### src/rtl/id_redirect_ctrl.sv
// id_redirect_ctrl: ID-stage branch/jump resolution, hazard stall, undefined-op exception, irq take and EPC.
module id_redirect_ctrl #(
    parameter int IRQ_SYNC_STAGES = 2,
    parameter bit EXC_ON_UNDEF    = 1'b1
) (
    input  logic        clk,
    input  logic        rst_n,
    input  logic [63:0] IF_ID,
    input  logic [31:0] rs_data,
    input  logic [31:0] rt_data,
    input  logic        ID_EX_RegWrite,
    input  logic        ID_EX_MemRead,
    input  logic [4:0]  ID_EX_dst,
    input  logic        EX_MEM_MemRead,
    input  logic [4:0]  EX_MEM_dst,
    input  logic        irq,
    output logic        PC_IF_ID_Write,
    output logic [2:0]  select_PC_next,
    output logic [31:0] branch_target,
    output logic [31:0] jump_target,
    output logic [31:0] jr_target,
    output logic [1:0]  status,
    output logic        flush_ID,
    output logic [31:0] epc
);
    logic [IRQ_SYNC_STAGES:0] sync_q;
    logic        pend_q, pend_d, kill_q, kill_d;
    logic [31:0] epc_q, epc_d;
    logic [31:0] pc, ins, off;
    logic [5:0]  op, funct;
    logic [4:0]  rs, rt;
    logic signed [31:0] rsv;
    logic bubble, kernel, rise, is_r, is_beq, is_bne, is_blez, is_bgtz, is_rgm, is_br, is_j, is_jr;
    logic defined, taken, use_rs, use_rt, load_use, hit_rs, hit_rt, br_haz;
    logic stall, redirect, undef, exc, intr;

    assign pc      = IF_ID[63:32];
    assign ins     = IF_ID[31:0];
    assign op      = ins[31:26];
    assign rs      = ins[25:21];
    assign rt      = ins[20:16];
    assign funct   = ins[5:0];
    assign rsv     = rs_data;
    assign off     = {{14{ins[15]}}, ins[15:0], 2'b00};
    assign bubble  = kill_q | (IF_ID == 64'd0);
    assign kernel  = pc[31];
    assign rise    = sync_q[IRQ_SYNC_STAGES-1] & ~sync_q[IRQ_SYNC_STAGES];
    assign is_r    = op == 6'h00;
    assign is_beq  = op == 6'h04;
    assign is_bne  = op == 6'h05;
    assign is_blez = op == 6'h06;
    assign is_bgtz = op == 6'h07;
    assign is_rgm  = (op == 6'h01) & (rt[4:1] == 4'd0);
    assign is_br   = is_beq | is_bne | is_blez | is_bgtz | is_rgm;
    assign is_j    = (op == 6'h02) | (op == 6'h03);
    assign is_jr   = is_r & ((funct == 6'h08) | (funct == 6'h09));
    assign defined = ((op <= 6'h0f) & ~((op == 6'h01) & (rt[4:1] != 4'd0))) | (op == 6'h23) | (op == 6'h2b);
    assign taken   = (is_beq & (rs_data == rt_data)) | (is_bne & (rs_data != rt_data)) |
                     (is_blez & (rsv <= 0)) | (is_bgtz & (rsv > 0)) |
                     (is_rgm & (rt[0] ? (rsv >= 0) : (rsv < 0)));
    assign use_rs  = ~is_j;
    assign use_rt  = is_r | is_beq | is_bne | (op == 6'h2b);
    assign load_use = ID_EX_MemRead & (ID_EX_dst != 5'd0) &
                      ((use_rs & (ID_EX_dst == rs)) | (use_rt & (ID_EX_dst == rt)));
    // Branch operands are compared here in ID, so any in-flight producer not yet forwardable stalls.
    assign hit_rs  = (rs != 5'd0) & ((ID_EX_RegWrite & (ID_EX_dst == rs)) | (EX_MEM_MemRead & (EX_MEM_dst == rs)));
    assign hit_rt  = (rt != 5'd0) & ((ID_EX_RegWrite & (ID_EX_dst == rt)) | (EX_MEM_MemRead & (EX_MEM_dst == rt)));
    assign br_haz  = ((is_br | is_jr) & hit_rs) | ((is_beq | is_bne) & hit_rt);
    assign stall    = ~bubble & (load_use | br_haz);
    assign redirect = ~bubble & (taken | is_j | is_jr);
    assign undef    = ~bubble & ~defined;
    assign exc      = undef & EXC_ON_UNDEF & ~kernel;
    assign intr     = ~bubble & pend_q & ~kernel;

    assign branch_target = {pc[31], pc[30:0] + off[30:0]};
    assign jump_target   = {pc[31:28], ins[25:0], 2'b00};
    assign jr_target     = rs_data;
    assign epc           = epc_q;

    always_comb begin
        PC_IF_ID_Write = 1'b1;
        flush_ID       = 1'b0;
        select_PC_next = 3'b000;
        status         = 2'b00;
        kill_d         = 1'b0;
        epc_d          = epc_q;
        pend_d         = pend_q | rise;
        if (kill_q) begin
            flush_ID = 1'b1;
        end else if (stall) begin
            PC_IF_ID_Write = 1'b0;
            flush_ID       = 1'b1;
        end else if (redirect) begin
            select_PC_next = taken ? 3'b100 : is_j ? 3'b010 : 3'b001;
        end else if (exc) begin
            status   = 2'b01;
            flush_ID = 1'b1;
            epc_d    = pc - 32'd4;
            kill_d   = 1'b1;
        end else if (intr) begin
            status = 2'b10;
            epc_d  = pc;
            kill_d = 1'b1;
            pend_d = rise;
        end else begin
            flush_ID = undef;
        end
    end

    always_ff @(posedge clk or negedge rst_n) begin
        if (!rst_n) begin
            sync_q <= '0;
            pend_q <= 1'b0;
            kill_q <= 1'b0;
            epc_q  <= 32'd0;
        end else begin
            sync_q <= {sync_q[IRQ_SYNC_STAGES-1:0], irq};
            pend_q <= pend_d;
            kill_q <= kill_d;
            epc_q  <= epc_d;
        end
    end
endmodule

### config.mk
export PLATFORM = asap7
export DESIGN_NAME = id_redirect_ctrl
export DESIGN_NICKNAME = d
export VERILOG_FILES = /design/src/rtl/id_redirect_ctrl.sv
export SDC_FILE = /design/constraint.sdc
export NUM_CORES = 1
export LEC_CHECK = 0
export ABC_CLOCK_PERIOD_IN_PS = 290
export BUFFER_PORTS_ARGS = -buffer_cell BUFx4_ASAP7_75t_R
export CORE_MARGIN = 1
export CORE_UTILIZATION = 40
export CORNER = BC
export DETAILED_ROUTE_END_ITERATION = 10
export GPL_TIMING_DRIVEN = 0
export HOLD_SLACK_MARGIN = 8.0
export PLACE_DENSITY = 0.81
export SYNTH_ARGS = -nofsm -noshare
export SYNTH_HDL_FRONTEND = slang
export SYNTH_SLANG_ARGS = --single-unit
### constraint.sdc
# times in ps, capacitances in fF
create_clock -name clk -period 290 [get_ports clk]
set_input_delay 14.5 -clock clk [delete_from_list [all_inputs] [get_ports clk]]
set_output_delay 14.5 -clock clk [all_outputs]
set_load 5 [all_outputs]
Word level (Yosys, flattened, before mapping)
Index checks and enable logic that the tools add are counted.

Add/sub/neg operators: 2. Multiply operators: 0. Divide/modulo/power cells: 0. Order comparisons: 5. Equality and inequality tests: 17. Shift-type cells: 0. Muxes and demuxes: 30. Bitwise gates (word level): 62. Reductions and logical operators: 9.

Operators by type and width (number): zero test 64 bit (1); 2-to-1 mux 32 bit (2); == test 32 bit (1); greater-or-equal comparator 32 x 1 -> 1 bit, second input constant (1); greater-than comparator 32 x 1 -> 1 bit, second input constant (1); less-or-equal comparator 32 x 1 -> 1 bit, second input constant (1); < comparator 32 x 1 -> 1 bit, second input constant (1); != test 32 bit (1); subtractor 32 x 3 -> 32 bit, second input constant (1); adder 31 bit (1); AND 1 bit (28); bitwise OR 1 bit (25); == test 6 x 3 -> 1 bit, second input constant (4); == test 5 bit (4); 2-to-1 mux 1 bit (18); nonzero test 5 bit (3); == test 6 x 2 -> 1 bit, second input constant (2); == test 6 x 4 -> 1 bit, second input constant (2); == test 6 bit, second input constant (2); 2-to-1 mux 2 bit (6); 2-to-1 mux 3 bit (4); NOT 1 bit (9); == test 6 x 1 -> 1 bit, second input constant (1); less-or-equal comparator 6 x 4 -> 1 bit, second input constant (1); other kinds (5) (5).

Flip-flop bits (word level): 37. Bits in latches: 0. Bits in writable memories: 0. Bits in read-only memories: 0. Input port bits: 144. Output and inout port bits: 135. Memories: 0.

Depth between registers and ports, before layout
Gate-level depths: netlist of the first run.

Depth after elaboration: 13. Depth in mapped cells: 15.

Worst setup path before layout of the first run
No wires, ideal clock.

Path kind: in2out. Start: input IF_ID[34]. End: output branch_target[30]. Data arrival time: 282.8 ps. Required time: 275.5 ps. Setup slack: -7.3 ps. Stages: 13. Buffers on the path: 1. Cells stage by stage: BUFx2 -> AND2x2 -> FAx1 -> INVx1 -> AO221x1 -> AO31x2 -> AO21x1 -> AO21x1 -> OR5x1 -> NAND3x1 -> AND3x1 -> AO21x1 -> XOR2x2.

Cells in the longest elaborated chain, start to end: 1.

Ends and longest elaborated chain: from (decl) (RTL line 8) `input logic [63:0] IF_ID,`; adder 31 bit (RTL line 75) `assign branch_target = {pc[31], pc[30:0] + off[30:0]};`; to (decl) (RTL line 19) `output logic [31:0] branch_target,`.

Every way passes these cells.

Worst setup path after layout of the first run
Ends and elaborated chain as after synthesis.

==> results of run 1 <==
-- cells in the mapped netlist, drive strengths merged, types with 7 or more instances --
library cell    n
OR4            23
XOR2           39
AND4           15
MAJ            13
NOR2           20
AND3           17
OR2            21
OR3            40
OR5            13
OA21           41
OA211           8
DFFASRHQN      37
INV            57
XNOR2          84
BUF           101
AND5            7
AND2           36
NAND2          27
AO21           23
-- layer usage --
layer | part of all wire (%) | vias to the layer above
M1 | - | 2834
M5 | 5.5 | 0
M2 | 34 | 3756
M4 | 14 | 142
M3 | 47 | 521
M6 | 0 | 0
M7 | 0 | -
-- worst max-delay path by stage --
stage	startpoint	slack [ps]	end	depth (start not counted)
after floorplan	IF_ID[53]	0.05	epc[10]	13
after global placement	IF_ID[38]	-44	branch_target[25]	13
after detailed placement	IF_ID[38]	-45	branch_target[25]	13
after CTS	IF_ID[0]	0.1	branch_target[30]	14
after global routing	IF_ID[34]	-3	branch_target[30]	14
final	IF_ID[34]	3	branch_target[30]	14
-- worst reg2reg max path: cells and delay by family, from the launching register on --
| kind | cells | stage delay (ps) |
|---|---|---|
| xor+xnor | 1 | 20 |
| flops | 1 | 50 |
| compound gates | 1 | 14 |
| simple gates | 6 | 143 |
| buf+inv | 1 | 10 |
-- final cells by class --
cell class | count | area [sq um]
plain buffers | 100 | 8.442
clock buffers | 8 | 1.050
fillers | 1037 | 81.75
inverters | 57 | 2.537
multi-input cells | 469 | 55.46
flip-flops and latches | 37 | 14.03
well taps | 104 | 3.033
tie cells | 39 | 1.706
repair buffers | 295 | 29.87
-- logic make-up after synthesis --
family / synth area share [%]
adders and majority gates: 2.391
and+or+nand+nor: 27.43
DFF: 17.56
xor gates and xnor gates: 24.69
buffers and inverters: 13.25
other: 0.1095
AOI/OAI and AO/OA: 14.56
-- per-stage QoR --
stage	instances	setup TNS (ps)	setup WS (ps)	power, mW
finish	1109	0	3.454	1.424
global route	1109	-3.099	-3.099	1.463
CTS	1096	0	0.1333	1.415
detailed placement	1066	-944.3	-45.00	1.247
global placement	1066	-906.1	-43.59	1.242
floorplan	703	0	0.05115	0.9185
-- power groups by stage --
stage	Clock (mW)	Sequential [mW]	Combinational, mW
global placement	0	0.302	0.940
finish	0.156	0.298	0.970
floorplan	0	0.300	0.619
CTS	0.157	0.298	0.959
global route	0.162	0.301	1.00
detailed placement	0	0.303	0.944
-- flip-flops by register name (all words and copies together) (netlist names) --
register  count
pend_q        1
sync_q        3
kill_q        1
epc          32
-- what timing repair did --
action / in CTS / in global routing
cloned: 0 / 0
setup endpoints to repair: 11 / 9
pin swaps: 13 / 29
resized for setup: 10 / 26
hold buffers: 15 / 2
endpoints found under the hold margin: 45 / 2
setup buffers: 8 / 11
==> results.json, run 1 <==
{
  "leakagePower_nw": 80.29,
  "h-tree-depth": 2,
  "swShare_pct": 38.95,
  "io-pin-count": 279,
  "core_sq_um": 197.9,
  "synth_top_area_cell": "DFFASRHQNx1",
  "powerDensity_nw_per_um2": 12260,
  "overflow": 0,
  "drt_iter0_markers": 113,
  "hpwlAfterDp_microns": 1944,
  "antennaDiodeCount": 0,
  "drc": 0,
  "synthToLayoutAreaGrowth_pct": 45.37,
  "worst_pin_slew_ps": 119.7,
  "slew_violations": 0,
  "synth.distinct_cells": 41,
  "synth_flop_cell": "DFFASRHQNx1",
  "routed_via_density": 6.540,
  "skew_ps": 1.933,
  "cts.path.max_buffers": 2,
  "synth_area_leaders": "DFFASRHQNx1 18%, XNOR2x2 17%, BUFx2 8.2%",
  "period_share_pct": 98.81,
  "die_x_microns": 16.13,
  "layout_common_cells": "255 x BUFx4, 99 x BUFx2, 84 x XNOR2x2",
  "postLayoutCellArea_sq_um": 116.1,
  "setup_viol": 0,
  "place_area_sq_um": 111.1,
  "start_util_pct": 40.37,
  "holdWs_ps": 9.202,
  "cts.sinks": 37,
  "min_from": "IF_ID[45]",
  "p_switching_uw": 554.7,
  "die_area_sq_um": 260.2,
  "m4_usage_pct": 5.596,
  "cp.required_ps": 276,
  "reg2reg_depth": 9,
  "maxCapViolations": 0,
  "min_path_cells": 4,
  "grt_pass1_vias": 7039,
  "relSlewSlack_pct": 62.58,
  "fin_util_pct": 58.69,
  "dieHeight_microns": 16.13,
  "wirelength_m2_microns": 759,
  "cts_buffers": 5,
  "grt_use_m2_pct": 20.12,
  "cts-root-buf": "BUFx4",
  "grt_pass1_wl_microns": 3449,
  "start_kind": "input port",
  "ys_ff_latch": 37,
  "gp_congestion": 0.5962,
  "crit_chain": "BUFx12f > AND2x4 > FAx1 > INVx1 > AO221x1 > AO31x2 > AO21x2 > AO21x2 > OR5x1 > NAND3x1 > AND3x1 > AO21x1 > XOR2x2 > BUFx6f",
  "rsz0062_at_grt": "yes",
  "max_stage_delay_ps": 35,
  "num_rows": 52,
  "finalWirelength_microns": 2253,
  "layout.cells.most_common": "BUFx4",
  "run_status": "finished clean",
  "nets": 1149,
  "cts_tree": "built",
  "clk_latency_ps": 41,
  "syn_avg_cell_area_sq_um": 0.1199,
  "clkPwrFrac_pct": 11.0,
  "finalHoldViolCount": 0,
  "grt.m3_usage_pct": 20.46,
  "portBuffers": 259,
  "crit_fanout": 4,
  "wl_m3_microns": 1061,
  "drive_gt1_share_pct": 65.47,
  "min_to": "epc[13]",
  "path_common_cell": "AO21x2",
  "min_path_type": "in2reg",
  "wl_per_cell_microns": 2.032,
  "drtPass1Iterations": 3,
  "netlist_instances": 666,
  "cp_top_family": "compound AO/OA/AOI/OAI gates",
  "path_class": "in2out",
  "cts.clk_slew.worst_paths_ps": 17,
  "p_comb_share_pct": 68.1,
  "worst_setup_path_end_kind": "output port",
  "wl_m4_microns": 307,
  "power_frac_seq_pct": 20.9,
  "min_period_ps": 286.5,
  "vias": 7253,
  "peakVddDrop_uv": 5086,
  "grt-busiest-layer": "M3",
  "rr_endpoint": "epc[27]",
  "drtAntennaViolNets": 0,
  "grt_usage_pct": 10.10,
  "ff2ff_setup_slack_ps": 42,
  "synth_top_area_share_pct": 17.56,
  "path_buf_inv": 3,
  "ys_warn_count": 1,
  "power.internal_uw": 869.5,
  "syn_area_sq_um": 79.88,
  "async_flop_share_pct": 100.0,
  "timing.fmax_mhz": 3490,
  "critical_path_arrival_ps": 272,
  "crit_slowest_cell": "OR5x1",
  "grt_max_degree": 38,
  "timing.rr.start": "kill_q",
  "ys_seq_area_share_pct": 17.56
}
Power figures use the tool's default switching activity.
==> run 2, diff against run 1 <==
--- a/config.mk
+++ b/config.mk
@@ -5,6 +5,7 @@
 export SDC_FILE = /design/constraint.sdc
 export NUM_CORES = 1
 export LEC_CHECK = 0
+export ABC_AREA = 1
 export ABC_CLOCK_PERIOD_IN_PS = 290
 export BUFFER_PORTS_ARGS = -buffer_cell BUFx4_ASAP7_75t_R
 export CORE_MARGIN = 1
@@ -13,7 +14,7 @@
 export DETAILED_ROUTE_END_ITERATION = 10
 export GPL_TIMING_DRIVEN = 0
 export HOLD_SLACK_MARGIN = 8.0
-export PLACE_DENSITY = 0.81
+export PLACE_DENSITY = 0.79
 export SYNTH_ARGS = -nofsm -noshare
 export SYNTH_HDL_FRONTEND = slang
 export SYNTH_SLANG_ARGS = --single-unit
==> results.json, run 2 <==
{
  "start_util_pct": 40.79,
  "num_rows": 56,
  "synth_flop_cell": "DFFASRHQNx1",
  "num-fill-cells": 1233,
  "ys_seq_area_share_pct": 14.88,
  "cts.path.max_buffers": 2,
  "maxCapViolations": 0,
  "run_status": "finished clean",
  "synthToLayoutAreaGrowth_pct": 38.76,
  "ys_warn_count": 1,
  "drt_iter0_markers": 105,
  "tns_ps": 0,
  "setup_viol": 0,
  "core_sq_um": 231.1,
  "finalPower_mw": 1.801,
  "p_comb_share_pct": 72.4,
  "dieHeight_microns": 17.35,
  "synth.distinct_cells": 37,
  "leakagePower_nw": 84.72,
  "drtAntennaViolNets": 0,
  "largest_register_ffs": 32,
  "drive_gt1_share_pct": 52.25,
  "critical_path_arrival_ps": 263,
  "power_frac_seq_pct": 18.7,
  "start_kind": "input port",
  "timing.fmax_mhz": 3603,
  "cts.sinks": 37,
  "vias": 7963,
  "slew_violations": 0,
  "die_area_sq_um": 301.0,
  "peakVddDrop_uv": 8782,
  "gp_congestion": 0.5812,
  "nets": 1344,
  "place_area_sq_um": 127.2,
  "wl_per_cell_microns": 1.828,
  "async_flop_share_pct": 100.0,
  "cp.required_ps": 276,
  "finalHoldViolCount": 0,
  "grt_pass1_wl_microns": 3752,
  "ys_ff_latch": 37,
  "netlist_top_cells_count": "115 x NOR2x1, 110 x INVx1, 90 x NAND2x1",
  "overflow": 0,
  "powerDensity_nw_per_um2": 13770,
  "synth_top_area_share_pct": 14.88,
  "syn_area_sq_um": 94.26,
  "die_x_microns": 17.35,
  "cts.clk_slew.worst_paths_ps": 19,
  "cts_buffers": 5,
  "io-pin-count": 279,
  "drtPass1Iterations": 4,
  "cts_tree": "built",
  "min_path_type": "in2reg",
  "portBuffers": 275,
  "grt_max_degree": 38,
  "power.internal_uw": 978.5,
  "netlist_instances": 846,
  "syn_avg_cell_area_sq_um": 0.1114,
  "worst_pin_slew_ps": 137.3,
  "worst_setup_path_end_kind": "output port",
  "clk_latency_ps": 44,
  "h-tree-depth": 2,
  "finalWirelength_microns": 2398,
  "synth.most_common_cell": "NOR2x1",
  "period_share_pct": 95.70,
  "path_class": "in2out",
  "antennaDiodeCount": 0,
  "crit_fanout": 10,
  "min_period_ps": 277.5,
  "p_switching_uw": 822.4,
  "hpwlAfterDp_microns": 2177,
  "swShare_pct": 45.67,
  "layout_common_cells": "280 x BUFx4, 115 x NOR2x1, 109 x INVx1",
  "postLayoutCellArea_sq_um": 130.8,
  "skew_ps": 3.671,
  "drc": 0,
  "cts-root-buf": "BUFx4",
  "synth_area_leaders": "DFFASRHQNx1 15%, XOR2x2 13%, NOR2x1 11%",
  "routed_via_density": 6.069,
  "relSlewSlack_pct": 57.08,
  "synth_top_area_cell": "DFFASRHQNx1",
  "layout.cells.most_common": "BUFx4",
  "grt_pass1_vias": 7864,
  "clkPwrFrac_pct": 8.9,
  "rsz0062_at_grt": "no",
  "grt_usage_pct": 9.545
}
-- run 2: changes by cell type in the layout (fill, tap and decap cells not counted), moves of 36 or more --
| cell | before | now |
|---|---|---|
| OR3x1 | 39 | 0 |
| NOR2x1 | 20 | 115 |
| INVx1 | 56 | 109 |
| NAND2x1 | 27 | 90 |
| OAI21x1 | 6 | 78 |
| XOR2x2 | 39 | 75 |
-- run 2: cell families after synthesis --
kind of cell               Yosys count  synth area share, %
and+or+nand+nor                    329                32.22
buffers and inverters              191                11.63
adders and majority gates            4               0.6342
AOI/OAI and AO/OA                  146                17.23
DFF                                 37                14.88
other                                2              0.09281
xor gates and xnor gates           137                23.31
-- run 2: through the flow --
stage	utilization [%]	hold WS, ps	cells	setup slack (ps)
finish	56.61	8.957	1312	12.47
global route	56.61	8.877	1312	1.845
CTS	56.52	8.543	1310	4.951
detailed placement	55.05	21.07	1270	5.357
global placement	55.05	20.95	1270	5.751
floorplan	-	-2.404	883	61.18
-- run 2: timing repair --
item	in CTS	in global routing
hold endpoints to repair	61	1
hold buffers	32	1
endpoints found under the setup margin	0	3
setup buffers	0	1
gates resized for setup	0	2
-- run 2: routing by layer --
layer,up-vias,wire length (microns),GRT usage (%)
M2,4072,834,19.90
M4,128,339,5.241
M6,0,0,0
M3,530,1127,19.38
M7,-,0,0
M1,3233,-,-
M5,0,97,2.067
-- run 2: worst max-delay path, cell delays in order --
cell	delay (ps)
BUFx2	10
BUFx4	20
NOR2x2	11
NAND2x1	20
NOR2x1	15
NAND2x1	13
NOR2x1	10
AOI21x1	29
INVx1	14
AOI21x1	26
BUFx3	30
AND3x1	22
BUFx4	22
-- run 2: power by group through the flow --
stage / clock network [mW] / logic, mW / registers [mW]
2_1_floorplan: 0 / 0.877 / 0.340
3_3_place_gp: 0 / 1.29 / 0.342
6_report: 0.161 / 1.30 / 0.337
5_1_grt: 0.167 / 1.35 / 0.340
4_1_cts: 0.162 / 1.31 / 0.337
3_5_place_dp: 0 / 1.30 / 0.343
-- run 2: final timing paths --
check                          start                 to  slack (ps)  depth (start not counted)
setup / recovery           IF_ID[59]  select_PC_next[0]          12                         13
hold / removal             IF_ID[57]            epc[25]           9                          4
setup reg to reg              kill_q            epc[30]          66                         10
hold reg to reg            sync_q[0]          sync_q[1]          32                          1
max in group asynchronous      rst_n          sync_q[1]         240                          3
min in group asynchronous      rst_n            epc[27]          13                          3
-- run 2: final cells by class --
| class | count | area [sq um] | share of cell area, % |
|---|---|---|---|
| Multi-Input combinational cell | 616 | 69.18 | 52.89 |
| Timing Repair Buffer | 309 | 30.56 | 23.36 |
| Sequential cell | 37 | 14.03 | 10.72 |
| Buffer | 80 | 6.109 | 4.671 |
| Inverter | 111 | 4.884 | 3.734 |
| Tap cell | 112 | 3.266 | 2.497 |
| Tie cell | 39 | 1.706 | 1.304 |
| Clock buffer | 7 | 0.9769 | 0.7469 |
| Clock inverter | 1 | 0.08748 | 0.06688 |
==> run 3, diff against run 2 <==
==> constraint.sdc (replaced) <==
# times in ps, capacitances in fF
create_clock -name clk -period 290 [get_ports clk]
set_input_delay 72.5 -clock clk [delete_from_list [all_inputs] [get_ports clk]]
set_output_delay 72.5 -clock clk [all_outputs]
set_load 5 [all_outputs]
==> results.json, run 3 (synthesized netlist as in run 2, its figures left out) <==
{
  "critical_path_arrival_ps": 280,
  "routed_via_density": 6.135,
  "cts_buffers": 5,
  "preCtsSetupSlack_ps": -92.28,
  "hpwlAfterDp_microns": 2248,
  "die_area_sq_um": 301.0,
  "finalWirelength_microns": 2663,
  "dp_cells": 1270,
  "die_x_microns": 17.35,
  "min_period_ps": 352.3,
  "clk_latency_ps": 42,
  "holdWs_ps": 32.15,
  "cts_tree": "built",
  "run_status": "finished, violations left",
  "io-pin-count": 279,
  "layout_common_cells": "162 x BUFx4, 98 x INVx1, 96 x NOR2x1",
  "dieHeight_microns": 17.35,
  "slew_violations": 0,
  "h-tree-depth": 2,
  "grt_pass1_vias": 8238,
  "layout.cells.most_common": "BUFx4",
  "antennaDiodeCount": 0,
  "cts.sinks": 37,
  "relSlewSlack_pct": 71.00,
  "core_sq_um": 231.1,
  "crit_fanout": 3,
  "drtPass1Iterations": 4,
  "min_path_type": "reg2reg",
  "wl_per_cell_microns": 1.960,
  "rsz0062_at_grt": "yes",
  "cp.required_ps": 218,
  "peakVddDrop_uv": 7730,
  "skew_ps": 2.017,
  "setup_viol": 31,
  "overflow": 0,
  "cts-root-buf": "BUFx4",
  "drt_iter0_markers": 80,
  "maxCapViolations": 0,
  "portBuffers": 275,
  "finalHoldViolCount": 0,
  "ff2ff_setup_slack_ps": 55,
  "stdcell_count": 1359,
  "gp_congestion": 0.5822,
  "start_kind": "input port",
  "cts.path.max_buffers": 2,
  "powerDensity_nw_per_um2": 13270,
  "start_util_pct": 40.79,
  "drtAntennaViolNets": 0,
  "violations": "setup timing",
  "postCtsHoldBufs": 0,
  "nets": 1393,
  "worst_pin_slew_ps": 92.81,
  "grt_usage_pct": 10.51,
  "period_share_pct": 121.5,
  "path_class": "in2out",
  "drc": 0,
  "grt_max_degree": 38,
  "finalPower_mw": 1.896,
  "num_rows": 56,
  "drive_gt1_share_pct": 57.90,
  "grt_pass1_wl_microns": 4080,
  "largest_register_ffs": 32,
  "synthToLayoutAreaGrowth_pct": 51.57,
  "num-fill-cells": 1094,
  "vias": 8337,
  "worst_setup_path_end_kind": "output port",
  "setup_slack_ps": -62.26,
  "leakagePower_nw": 98.43,
  "timing.fmax_mhz": 2839,
  "cts.clk_slew.worst_paths_ps": 16
}
[run 3: path summary, 6_finish.rpt]
path / end / startpoint / depth (start not counted)
hold / removal: sync_q[1] / sync_q[0] / 1
setup reg to reg: epc[27] / kill_q / 10
setup / recovery: branch_target[26] / IF_ID[0] / 14
hold reg to reg: sync_q[1] / sync_q[0] / 1
max in group asynchronous: epc[8] / rst_n / 1
min in group asynchronous: epc[30] / rst_n / 1
[run 3: critical path, stage by stage]
cell and delay (ps):
BUFx12f 10, AND2x4 14, FAx1 14, INVx1 13, NAND2x1 12, AOI21x1 10
AO21x2 21, AOI21x1 14, INVx1 10, AOI21x1 16, OAI21x1 14, AO21x1 19
XOR2x2 25, BUFx6f 13
[run 3: area by class of cell]
cell class / instances / area, sq um / area share (%)
tap: 112 / 3.266 / 2.286
sequential: 37 / 14.03 / 9.817
multi-input combinational: 616 / 71.97 / 50.37
buffer: 79 / 6.401 / 4.480
clock buffer: 6 / 0.7436 / 0.5205
tie: 39 / 1.706 / 1.194
inverter: 111 / 5.059 / 3.541
timing repair buffer: 359 / 39.70 / 27.79
[run 3: per-stage QoR]
stage | instance area (sq um) | utilization [%] | TNS, ps
3_3_place_gp | 128.7 | 55.69 | -2649
2_1_floorplan | 97.35 | - | -379.2
5_1_grt | 142.9 | 61.83 | -1478
6_report | 142.9 | 61.83 | -1292
4_1_cts | 138.9 | 60.11 | -1321
3_5_place_dp | 128.7 | 55.69 | -2803
[run 3: layer usage]
layer	share of wire [%]	up-vias	global-route usage, %	wire length (microns)
M4	16	94	6.824	423
M2	33	4340	21.05	870
M3	49	574	21.82	1308
M1	-	3329	-	-
M6	0	0	0	0
M5	2.3	0	1.517	60
M7	0	-	0	0
[run 3: report_power, final]
group | leakage (nW) | switching [mW] | internal, mW | total, mW
sequential | 4.27 | 0.0267 | 0.312 | 0.339
combinational | 93.5 | 0.761 | 0.668 | 1.43
clock | 0.609 | 0.0633 | 0.0646 | 0.128
total | 98.4 | 0.851 | 1.04 | 1.90
[run 3: repair_timing]
action	CTS	global route
setup buffers	64	21
pin swaps	84	128
gates resized for setup	118	105
setup endpoints to repair	30	31
